===== config.mk =====
export PLATFORM = asap7
export DESIGN_NAME = mem_arbiter
export DESIGN_NICKNAME = d
export VERILOG_FILES = /design/src/rtl/mem_arbiter.sv
export SDC_FILE = /design/constraint.sdc
export NUM_CORES = 1
export LEC_CHECK = 0
export ABC_AREA = 1
export BUFFER_PORTS_ARGS = -buffer_cell BUFx2_ASAP7_75t_R
export CELL_PAD_IN_SITES_DETAIL_PLACEMENT = 0
export CELL_PAD_IN_SITES_GLOBAL_PLACEMENT = 1
export CORE_MARGIN = 1
export CORE_UTILIZATION = 44
export CORNER = TC
export DETAILED_ROUTE_END_ITERATION = 8
export PLACE_DENSITY = 0.93
export REMOVE_ABC_BUFFERS = 1
export SYNTH_ARGS = -nofsm -noshare
export SYNTH_HDL_FRONTEND = slang
export SYNTH_SLANG_ARGS = --single-unit

===== constraint.sdc =====
# times in ps, capacitances in fF
create_clock -name clk -period 410 [get_ports clk]
set_input_delay 82 -clock clk [delete_from_list [all_inputs] [get_ports clk]]
set_output_delay 82 -clock clk [all_outputs]
set_load 3 [all_outputs]

===== src/rtl/mem_arbiter.sv =====
// Two-requester (CPU, IO) arbiter in front of a single-port synchronous memory.
// Each access takes IDLE -> ACCESS -> DONE. The CPU wins contention until it has
// taken STARVE_MAX consecutive grants while IO waits; then IO is granted.
module mem_arbiter #(
    parameter int AW         = 16,
    parameter int DW         = 16,
    parameter int STARVE_MAX = 2
) (
    input  logic          clk,
    input  logic          reset,
    input  logic          cpu_req,
    input  logic          cpu_we,
    input  logic [AW-1:0] cpu_addr,
    input  logic [DW-1:0] cpu_wdata,
    output logic          cpu_ack,
    output logic [DW-1:0] cpu_rdata,
    input  logic          io_req,
    input  logic          io_we,
    input  logic [AW-1:0] io_addr,
    input  logic [DW-1:0] io_wdata,
    output logic          io_ack,
    output logic [DW-1:0] io_rdata,
    output logic [AW-1:0] mem_addr,
    output logic [DW-1:0] mem_wdata,
    output logic          mem_we,
    input  logic [DW-1:0] mem_rdata,
    output logic          busy
);

    localparam int CW = (STARVE_MAX < 1) ? 1 : $clog2(STARVE_MAX + 1);
    localparam logic [CW-1:0] STARVE_LIM = CW'(STARVE_MAX);

    typedef enum logic [1:0] {IDLE, ACCESS, DONE} state_t;
    typedef enum logic {OWN_CPU, OWN_IO} owner_t;

    state_t        state, state_nxt;
    owner_t        owner, grant_owner;
    logic          grant;
    logic [CW-1:0] starve_cnt, starve_nxt;

    // State register
    always_ff @(posedge clk or negedge reset) begin
        if (!reset) state <= IDLE;
        else        state <= state_nxt;
    end

    // Next state, grant decision and starvation counter update
    always_comb begin
        state_nxt   = state;
        grant       = 1'b0;
        grant_owner = OWN_CPU;
        starve_nxt  = starve_cnt;
        case (state)
            IDLE: begin
                if (!io_req) starve_nxt = '0;
                if (cpu_req && io_req) begin
                    grant = 1'b1;
                    if (starve_cnt < STARVE_LIM) begin
                        grant_owner = OWN_CPU;
                        starve_nxt  = starve_cnt + 1'b1;
                    end else begin
                        grant_owner = OWN_IO;
                        starve_nxt  = '0;
                    end
                end else if (cpu_req) begin
                    grant       = 1'b1;
                    grant_owner = OWN_CPU;
                end else if (io_req) begin
                    grant       = 1'b1;
                    grant_owner = OWN_IO;
                    starve_nxt  = '0;
                end
                if (grant) state_nxt = ACCESS;
            end
            ACCESS:  state_nxt = DONE;
            DONE:    state_nxt = IDLE;
            default: state_nxt = IDLE;
        endcase
    end

    // Datapath: the mem_* registers double as the latched request, so mem_we
    // (high only in ACCESS) tells the ACCESS->DONE edge whether to capture rdata
    always_ff @(posedge clk or negedge reset) begin
        if (!reset) begin
            owner      <= OWN_CPU;
            starve_cnt <= '0;
            mem_addr   <= '0;
            mem_wdata  <= '0;
            mem_we     <= 1'b0;
            cpu_ack    <= 1'b0;
            io_ack     <= 1'b0;
            cpu_rdata  <= '0;
            io_rdata   <= '0;
        end else begin
            mem_we  <= 1'b0;
            cpu_ack <= 1'b0;
            io_ack  <= 1'b0;
            case (state)
                IDLE: begin
                    starve_cnt <= starve_nxt;
                    if (grant) begin
                        owner <= grant_owner;
                        if (grant_owner == OWN_IO) begin
                            mem_addr  <= io_addr;
                            mem_wdata <= io_wdata;
                            mem_we    <= io_we;
                        end else begin
                            mem_addr  <= cpu_addr;
                            mem_wdata <= cpu_wdata;
                            mem_we    <= cpu_we;
                        end
                    end
                end
                ACCESS: begin
                    if (owner == OWN_IO) begin
                        io_ack <= 1'b1;
                        if (!mem_we) io_rdata <= mem_rdata;
                    end else begin
                        cpu_ack <= 1'b1;
                        if (!mem_we) cpu_rdata <= mem_rdata;
                    end
                end
                default: ;
            endcase
        end
    end

    assign busy = (state != IDLE);

endmodule


==> flow_metrics.py, run 1 <==
metrics = {
    "cts": {
        "cts_resized": 0,
        "cts_tree": "built",
        "cts_sinks": 72,
        "insertion_delay_ps": 63,
        "cts_setup_buffers": 0,
        "clk_pin_slew_ps": 24,
        "htreeDepth": 3,
        "cts_hold_buf": 0,
        "root_buffer": "BUFx4",
        "numCtsBuffers": 9,
        "cts.path.max_buffers": 2,
    },
    "timing": {
        "slew_headroom_pct": 40.1,
        "tns_ps": 0,
        "fmax_ghz": 2.76,
        "worst_slew_pin_slew_ps": 192,
        "fin_crit_ps": 363,
        "grt_setup_unrepaired": "no",
        "fin_skew_ps": 3.75,
        "finalHoldViolations": 0,
        "finalCritPeriodShare_pct": 88.5,
        "drv_slew": 0,
        "setup_viol": 0,
    },
    "route": {
        "wl_mm": 1.43,
        "vias": 4691,
        "first_iter_violations": 106,
        "drc": 0,
        "routedWlPerCell_microns": 1.96,
        "viasPerCell": 6.43,
        "firstDrtPassIters": 2,
        "ant_nets": 0,
    },
    "setup_path": {
        "cp-end-kind": "output pin",
        "worstPathRequired_ps": 328,
        "path_max_fanout": 18,
        "cp.arrival_ps": 281,
        "critPathKind": "reg2out",
        "r2r_start": "state[0]",
        "crit_path_start_kind": "flop",
        "crit_start": "state[0]",
    },
    "run_status": {
        "outcome": "complete, no violations",
    },
    "die": {
        "coreArea_sq_um": 137,
        "initial_core_util_pct": 45.1,
        "die-area_sq_um": 192,
        "fp.dieW_microns": 13.9,
        "pin_count": 154,
        "rows": 43,
        "fp.dieH_microns": 13.9,
    },
    "pwr": {
        "power_frac_seq_pct": 29.6,
        "pwr-share-comb_pct": 58.5,
        "p_leak_nw": 47.8,
        "swShare_pct": 48.1,
        "power_density_nw_per_um2": 16600,
        "p_int_uw": 685,
        "pwr-share-clk_pct": 11.9,
        "p_sw_uw": 636,
        "vdd_drop_max_mv": 7.80,
    },
    "synthesis": {
        "syn_inst": 422,
        "synthTopCellsByCount": "OAI21x1, DFFASRHQNx1, INVx1",
        "synthArstFlopShare_pct": 100,
        "synth-seq-area-share_pct": 44.1,
        "syn_area_sq_um": 61.9,
        "synth_top_flop_cell": "DFFASRHQNx1",
        "yosysMostFrequentCell": "OAI21x1",
        "yosys.area.top_type_share_pct": 44.1,
        "yosys.area.top_type": "DFFASRHQNx1",
        "yosys_warnings": 1,
        "synthTopCellsByArea": "DFFASRHQNx1, OAI21x1, AOI21x1, INVx1, NOR3x1",
        "syn_avg_cell_area_sq_um": 0.147,
        "yosys_register_bits": 72,
        "synthDistinctLibCells": 15,
    },
    "final_layout": {
        "drive_above_1_share_pct": 29.2,
        "fill_cells": 737,
        "antenna_cells": 0,
        "fin_cells": 730,
        "multi_input_area_sq_um": 29.0,
        "seqCellArea_sq_um": 27.3,
        "area_growth_pct": 28.7,
        "nNetsFinal": 725,
    },
    "min_path": {
        "hold_path_class": "in2reg",
        "hp-start": "cpu_wdata[7]",
    },
    "global_routing": {
        "overflow": 0,
        "grt_pass1_wl_mm": 2.33,
        "grt_pass1_vias": 4707,
        "grt_usage_pct": 9.47,
        "grt_start_max_net_pins": 39,
    },
    "run": {
        "cap_violations": 0,
    },
    "place": {
        "portBuffers": 153,
        "hpwl_mm": 1.06,
        "dp_cells": 714,
        "gp_congestion": 0.573,
    },
}
flip-flops by register name, indices dropped and copies added, names as in the netlist:
register	cells
mem_wdata	16
io_ack	1
mem_we	1
cpu_rdata	16
cpu_ack	1
owner	1
starve_cnt	2
mem_addr	16
state	2
io_rdata	16
critical path: stages, from the launching register on:
cell	delay, ps
DFFASRHQNx1	89
NAND2x2	33
BUFx3	52
BUFx2	38
logic make-up after synthesis:
group	synth area share, %
other cells	0.0706
flops	44.1
simple gates	15.7
compound gates	31.1
buf+inv	9.04
power groups by stage:
stage / Clock [mW] / Sequential [mW] / Combinational, mW
global route: 0.168 / 0.396 / 0.813
finish: 0.158 / 0.391 / 0.772
CTS: 0.159 / 0.392 / 0.778
global placement: 0 / 0.397 / 0.767
detailed placement: 0 / 0.398 / 0.776
floorplan: 0 / 0.410 / 0.562
metal layers:
metal  vias up  wire length (microns)  global-route usage, %
M6           0                      0                      0
M4          72                    225                   5.72
M7           -                      0                      0
M5           0                     56                   3.25
M1        1727                      -                      -
M2        2531                    487                   19.9
M3         361                    664                   18.0
cells in the final DEF (no fill, tap or decap):
cell           n
INVx1         70
INVx3          1
TIEHIx1       72
BUFx3          9
NOR3x1        18
BUFx2        154
BUFx8          4
INVx2          3
BUFx4          9
BUFx6f         4
OAI21x1      114
NAND2x2        2
NOR2x2         1
BUFx10         1
NOR2x1        22
DFFASRHQNx1   72
AO22x1         1
NAND3x1       17
AOI21x1       50
NAND2x1       20
path summary, 6_finish.rpt:
path	end	slack (ps)	depth (start not counted)
min in group asynchronous	io_rdata[14]	38	1
hold reg to reg	starve_cnt[0]	60	1
hold / removal	mem_wdata[7]	34	3
setup / recovery	busy	47	3
setup reg to reg	mem_wdata[1]	134	5
max in group asynchronous	cpu_rdata[10]	248	2
layout make-up:
type,instances,area share [%]
inverters,73,4.06
tie cells,72,3.95
clock buffers,15,2.38
well taps,86,3.15
flip-flops and latches,72,34.3
repair buffers,166,15.7
clock inverters,1,0.0915
multi-input cells,245,36.4
per-stage QoR:
stage	hold WS, ps	instance area [sq um]	util [%]	setup WS, ps	total power [mW]
after global placement	59.9	77.7	56.6	118	1.16
after CTS	32.6	79.7	58.0	45.8	1.33
after floorplan	58.4	62.7	-	-143	0.973
after global routing	29.7	79.7	58.0	34.2	1.38
after detailed placement	61.3	77.7	56.6	111	1.17
final	33.8	79.7	58.0	47.1	1.32
No activity file was read; power rests on OpenSTA's default activity.
==> run 2, diff against run 1 <==
--- a/constraint.sdc
+++ b/constraint.sdc
@@ -4,2 +4,2 @@
 set_output_delay 82 -clock clk [all_outputs]
-set_load 3 [all_outputs]
+set_load 10 [all_outputs]
==> run 2 against run 1 <==
  * Cell area fell by 0.29%
  * Critical path depth is 1 lower
  * Fmax up 5.8%
  * Clock power shrank 12%
  * Via count decreased by 0.38%
  * Largest power group unchanged
  * Critical path type unchanged
  * Combinational power grew 35%
  * Hold slack worse by 0.67 ps
  * Register-to-register slack worse by 5 ps
  * Clock skew rose by 0.16 ps
  * Total power is 19% higher
==> flow_metrics.py, run 2 (same netlist as run 1, synthesis figures left out) <==
metrics = {
    "final_layout": {
        "nNetsFinal": 727,
        "drive_above_1_share_pct": 29.3,
        "final_cell_mix": "BUFx2, OAI21x1, DFFASRHQNx1, TIEHIx1, INVx1",
        "layout_commonest_cell": "BUFx2",
        "antenna_cells": 0,
        "fin_area_sq_um": 79.4,
        "area_growth_pct": 28.3,
        "fin_cells": 731,
    },
    "die": {
        "fp.dieW_microns": 13.9,
        "rows": 43,
        "die-area_sq_um": 192,
        "coreArea_sq_um": 137,
        "initial_core_util_pct": 45.1,
        "pin_count": 154,
        "fp.dieH_microns": 13.9,
    },
    "setup_path": {
        "rr_worst_depth": 5,
        "cp-end-kind": "output pin",
        "worstPathRequired_ps": 328,
        "slowest_delay_ps": 89,
        "cp_cell_sequence": "NAND2x2 -> BUFx2",
        "cp.arrival_ps": 261,
        "rrSetupSlack_ps": 129,
        "crit_path_start_kind": "flop",
        "path_max_fanout": 12,
        "r2r-end": "mem_wdata[11]",
        "slowest_stage": "DFFASRHQNx1",
        "r2r_start": "state[0]",
        "critPathKind": "reg2out",
    },
    "place": {
        "portBuffers": 153,
        "dp_cells": 716,
        "placed_area_sq_um": 77.8,
        "hpwl_mm": 1.06,
        "gp_congestion": 0.561,
        "pre_cts_ws_ps": 120,
    },
    "timing": {
        "fin_skew_ps": 3.91,
        "finalHoldViolations": 0,
        "worst_slew_pin_slew_ps": 194,
        "finalWorstSetupSlack_ps": 66.9,
        "fin_crit_ps": 343,
        "grt_setup_unrepaired": "no",
        "setup_viol": 0,
        "fmax_ghz": 2.91,
        "slew_headroom_pct": 39.4,
        "holdWs_ps": 33.1,
        "drv_slew": 0,
        "finalCritPeriodShare_pct": 83.7,
    },
    "global_routing": {
        "overflow": 0,
        "grt_pass1_wl_mm": 2.29,
        "grt_usage_pct": 9.22,
        "grt_pass1_vias": 4545,
        "grt_start_max_net_pins": 45,
    },
    "route": {
        "firstDrtPassIters": 2,
        "m4_length_microns": 205,
        "wl_mm": 1.40,
        "routedWlPerCell_microns": 1.92,
        "first_iter_violations": 105,
        "wl_m3_microns": 620,
        "vias": 4673,
        "dr.max_layer_used": "M5",
        "wl_m2_microns": 515,
        "viasPerCell": 6.39,
        "ant_nets": 0,
        "drc": 0,
    },
    "cts": {
        "insertion_delay_ps": 63,
        "clk_pin_slew_ps": 23,
        "cts_resized": 0,
        "cts_hold_buf": 0,
        "cts_sinks": 72,
        "cts_setup_buffers": 0,
        "htreeDepth": 3,
        "root_buffer": "BUFx4",
        "cts_tree": "built",
        "numCtsBuffers": 9,
        "cts.path.max_buffers": 2,
    },
    "pwr": {
        "p_leak_nw": 47.4,
        "finalPower_mw": 1.57,
        "power_density_nw_per_um2": 19800,
        "vdd_drop_max_mv": 7.33,
    },
    "run_status": {
        "outcome": "complete, no violations",
    },
    "min_path": {
        "hold_path_class": "in2async",
    },
    "run": {
        "cap_violations": 0,
    },
}
==> run 2: cell count changes in the layout (fill, tap and decap cells not counted) <==
cell    change
BUFx8       -4
BUFx3       +3
BUFx10      +1
BUFx2       +1
BUFx6f      -1
INVx3       +1
==> run 2: metal layers <==
metal	vias up	global-route usage (%)
M1	1730	-
M2	2515	21.8
M3	364	16.1
M4	64	4.70
M5	0	3.34
M6	0	0
M7	-	0
==> run 2: worst max-delay path, delay by kind of cell, from the launching register on <==
kind / cells / cell delay (ps)
buf+inv: 1 / 53
simple gates: 1 / 54
flops: 1 / 89
==> run 2: worst max-delay path by stage <==
| stage | startpoint | endpoint | slack (ps) | cells past startpoint |
|---|---|---|---|---|
| 3_5_place_dp | io_req | mem_addr[0] | 120 | 6 |
| 6_report | state[0] | busy | 67 | 2 |
| 5_1_grt | state[0] | busy | 55 | 2 |
| 4_1_cts | state[0] | busy | 64 | 2 |
| 3_3_place_gp | io_req | mem_wdata[10] | 128 | 6 |
| 2_1_floorplan | mem_we | cpu_rdata[0] | -178 | 3 |
==> run 2: cell type report <==
type	instances	area, sq um
Inverter	73	3.24
Multi-Input combinational cell	245	29.0
Tie cell	72	3.15
Clock buffer	13	1.47
Tap cell	86	2.51
Clock inverter	2	0.146
Sequential cell	72	27.3
Fill cell	708	57.9
Timing Repair Buffer	168	12.6
==> run 2: per-stage QoR <==
step / utilization [%] / TNS (ps)
after floorplan: - / -6200
after global placement: 56.7 / 0
after detailed placement: 56.7 / 0
after CTS: 57.9 / 0
after global routing: 57.9 / 0
final: 57.9 / 0
==> run 2: report_power, final <==
| part | internal (mW) | switching, mW | total, mW |
|---|---|---|---|
| clock network | 0.0665 | 0.0723 | 0.139 |
| logic | 0.251 | 0.790 | 1.04 |
| registers | 0.354 | 0.0374 | 0.391 |
| total | 0.672 | 0.900 | 1.57 |
==> run 3, diff against run 2 <==
CORE_UTILIZATION = 41   (was 44)
PLACE_DENSITY = 0.88   (was 0.93)
clock period = 345 ps   (was 410 ps; I/O delays follow)
==> run 3 against run 2 <==
  * Die area rose by 6.3%
  * Sequential share of layout area fell by 0.25 points
  * Worst setup slack got worse by 53 ps
  * Largest cell class unchanged
  * Critical path depth did not move
  * Total power rose by 20%
  * Cell count rose by 0.82%
==> flow_metrics.py, run 3 (same netlist as run 1, synthesis figures left out) <==
metrics = {
    "die": {
        "die-area_sq_um": 204,
        "rows": 45,
        "coreArea_sq_um": 149,
        "pin_count": 154,
        "fp.dieH_microns": 14.3,
        "fp.dieW_microns": 14.3,
        "initial_core_util_pct": 41.6,
    },
    "route": {
        "ant_nets": 0,
        "wl_m2_microns": 519,
        "drc": 0,
        "m4_length_microns": 184,
        "viasPerCell": 6.43,
        "wl_m3_microns": 655,
        "first_iter_violations": 111,
        "vias": 4742,
        "routedWlPerCell_microns": 1.91,
        "firstDrtPassIters": 3,
        "wl_mm": 1.41,
    },
    "final_layout": {
        "nNetsFinal": 728,
        "area_growth_pct": 29.2,
        "layout_commonest_cell": "BUFx2",
        "antenna_cells": 0,
        "fill_cells": 751,
        "seqCellArea_sq_um": 27.3,
        "final_cell_mix": "BUFx2, OAI21x1, DFFASRHQNx1, TIEHIx1, INVx1",
        "fin_area_sq_um": 80.0,
        "multi_input_area_sq_um": 29.0,
        "drive_above_1_share_pct": 29.5,
        "fin_cells": 737,
    },
    "setup_path": {
        "critPathKind": "reg2out",
        "worstPathRequired_ps": 276,
        "crit_path_start_kind": "flop",
        "slowest_delay_ps": 90,
        "cp-end-kind": "output pin",
        "cp_cell_sequence": "NAND2x2 -> BUFx2",
        "path_max_fanout": 11,
        "cp.arrival_ps": 262,
        "rrSetupSlack_ps": 54,
        "slowest_stage": "DFFASRHQNx1",
    },
    "pwr": {
        "p_leak_nw": 48.2,
        "power_frac_seq_pct": 24.7,
        "finalPower_mw": 1.89,
        "swShare_pct": 56.8,
        "pwr-share-comb_pct": 65.8,
        "p_int_uw": 815,
        "vdd_drop_max_mv": 5.62,
        "pwr-share-clk_pct": 9.5,
        "p_sw_mw": 1.07,
        "power_density_nw_per_um2": 23600,
    },
    "place": {
        "dp_cells": 721,
        "gp_congestion": 0.565,
        "portBuffers": 153,
        "placed_area_sq_um": 78.2,
        "hpwl_mm": 1.08,
    },
    "timing": {
        "finalCritPeriodShare_pct": 96.1,
        "fin_crit_ps": 331,
        "worst_slew_pin_slew_ps": 178,
        "fmax_ghz": 3.02,
        "finalHoldViolations": 0,
        "grt_setup_unrepaired": "no",
        "slew_headroom_pct": 44.3,
        "holdWs_ps": 3.70,
        "setup_viol": 0,
        "fin_skew_ps": 4.01,
        "drv_slew": 0,
    },
    "global_routing": {
        "grt_start_max_net_pins": 62,
        "overflow": 0,
        "grt_pass1_wl_mm": 2.33,
        "grt_pass1_vias": 4667,
        "grt_usage_pct": 8.76,
    },
    "run": {
        "cap_violations": 0,
    },
    "cts": {
        "cts_hold_buf": 0,
        "clk_pin_slew_ps": 23,
        "root_buffer": "BUFx4",
        "numCtsBuffers": 9,
        "cts_setup_buffers": 0,
        "htreeDepth": 3,
        "cts_sinks": 72,
        "cts_tree": "built",
        "insertion_delay_ps": 63,
        "cts_resized": 0,
        "cts.path.max_buffers": 2,
    },
    "run_status": {
        "outcome": "complete, no violations",
    },
    "min_path": {
        "hold_path_class": "in2async",
    },
}
==> run 3: power groups by stage <==
stage / Sequential (mW) / Clock, mW / Combinational [mW]
6_report: 0.465 / 0.179 / 1.24
5_1_grt: 0.472 / 0.189 / 1.29
4_1_cts: 0.466 / 0.180 / 1.25
3_5_place_dp: 0.474 / 0 / 1.25
3_3_place_gp: 0.472 / 0 / 1.24
2_1_floorplan: 0.488 / 0 / 0.990
==> run 3: path summary, 6_finish.rpt <==
kind | from | to | cells past startpoint
setup reg to reg | state[0] | mem_wdata[11] | 5
setup / recovery | state[0] | busy | 2
max in group asynchronous | reset | io_rdata[7] | 2
min in group clk | cpu_addr[10] | mem_addr[10] | 3
hold / removal | reset | cpu_rdata[3] | 1
hold reg to reg | starve_cnt[0] | starve_cnt[0] | 1
==> run 3: cell type report <==
cell class	count	area share, %
Multi-Input combinational cell	245	36.2
Sequential cell	72	34.1
Timing Repair Buffer	169	16.1
Inverter	73	4.05
Tie cell	72	3.94
Tap cell	90	3.28
Clock buffer	15	2.19
Clock inverter	1	0.0911
==> run 3: metrics by stage <==
step / setup slack (ps) / utilization, % / setup TNS, ps
2_1_floorplan: -243 / - / -10238
3_3_place_gp: 60.8 / 52.5 / 0
3_5_place_dp: 50.9 / 52.5 / 0
4_1_cts: 11.6 / 53.7 / 0
5_1_grt: 0.592 / 53.7 / 0
6_report: 13.5 / 53.7 / 0
==> run 3: worst max-delay path: cells and delay by family, from the launching register on <==
kind	cells	cell delay [ps]
buf+inv	1	52
flops	1	90
simple gates	1	53
==> run 3: per-layer routing <==
metal  up-vias  GRT usage [%]  part of all wire (%)
M7           -              0                     0
M4          65           4.05                    13
M1        1733              -                     -
M2        2569           19.9                    37
M3         375           16.3                    47
M5           0           2.89                   3.2
M6           0              0                     0
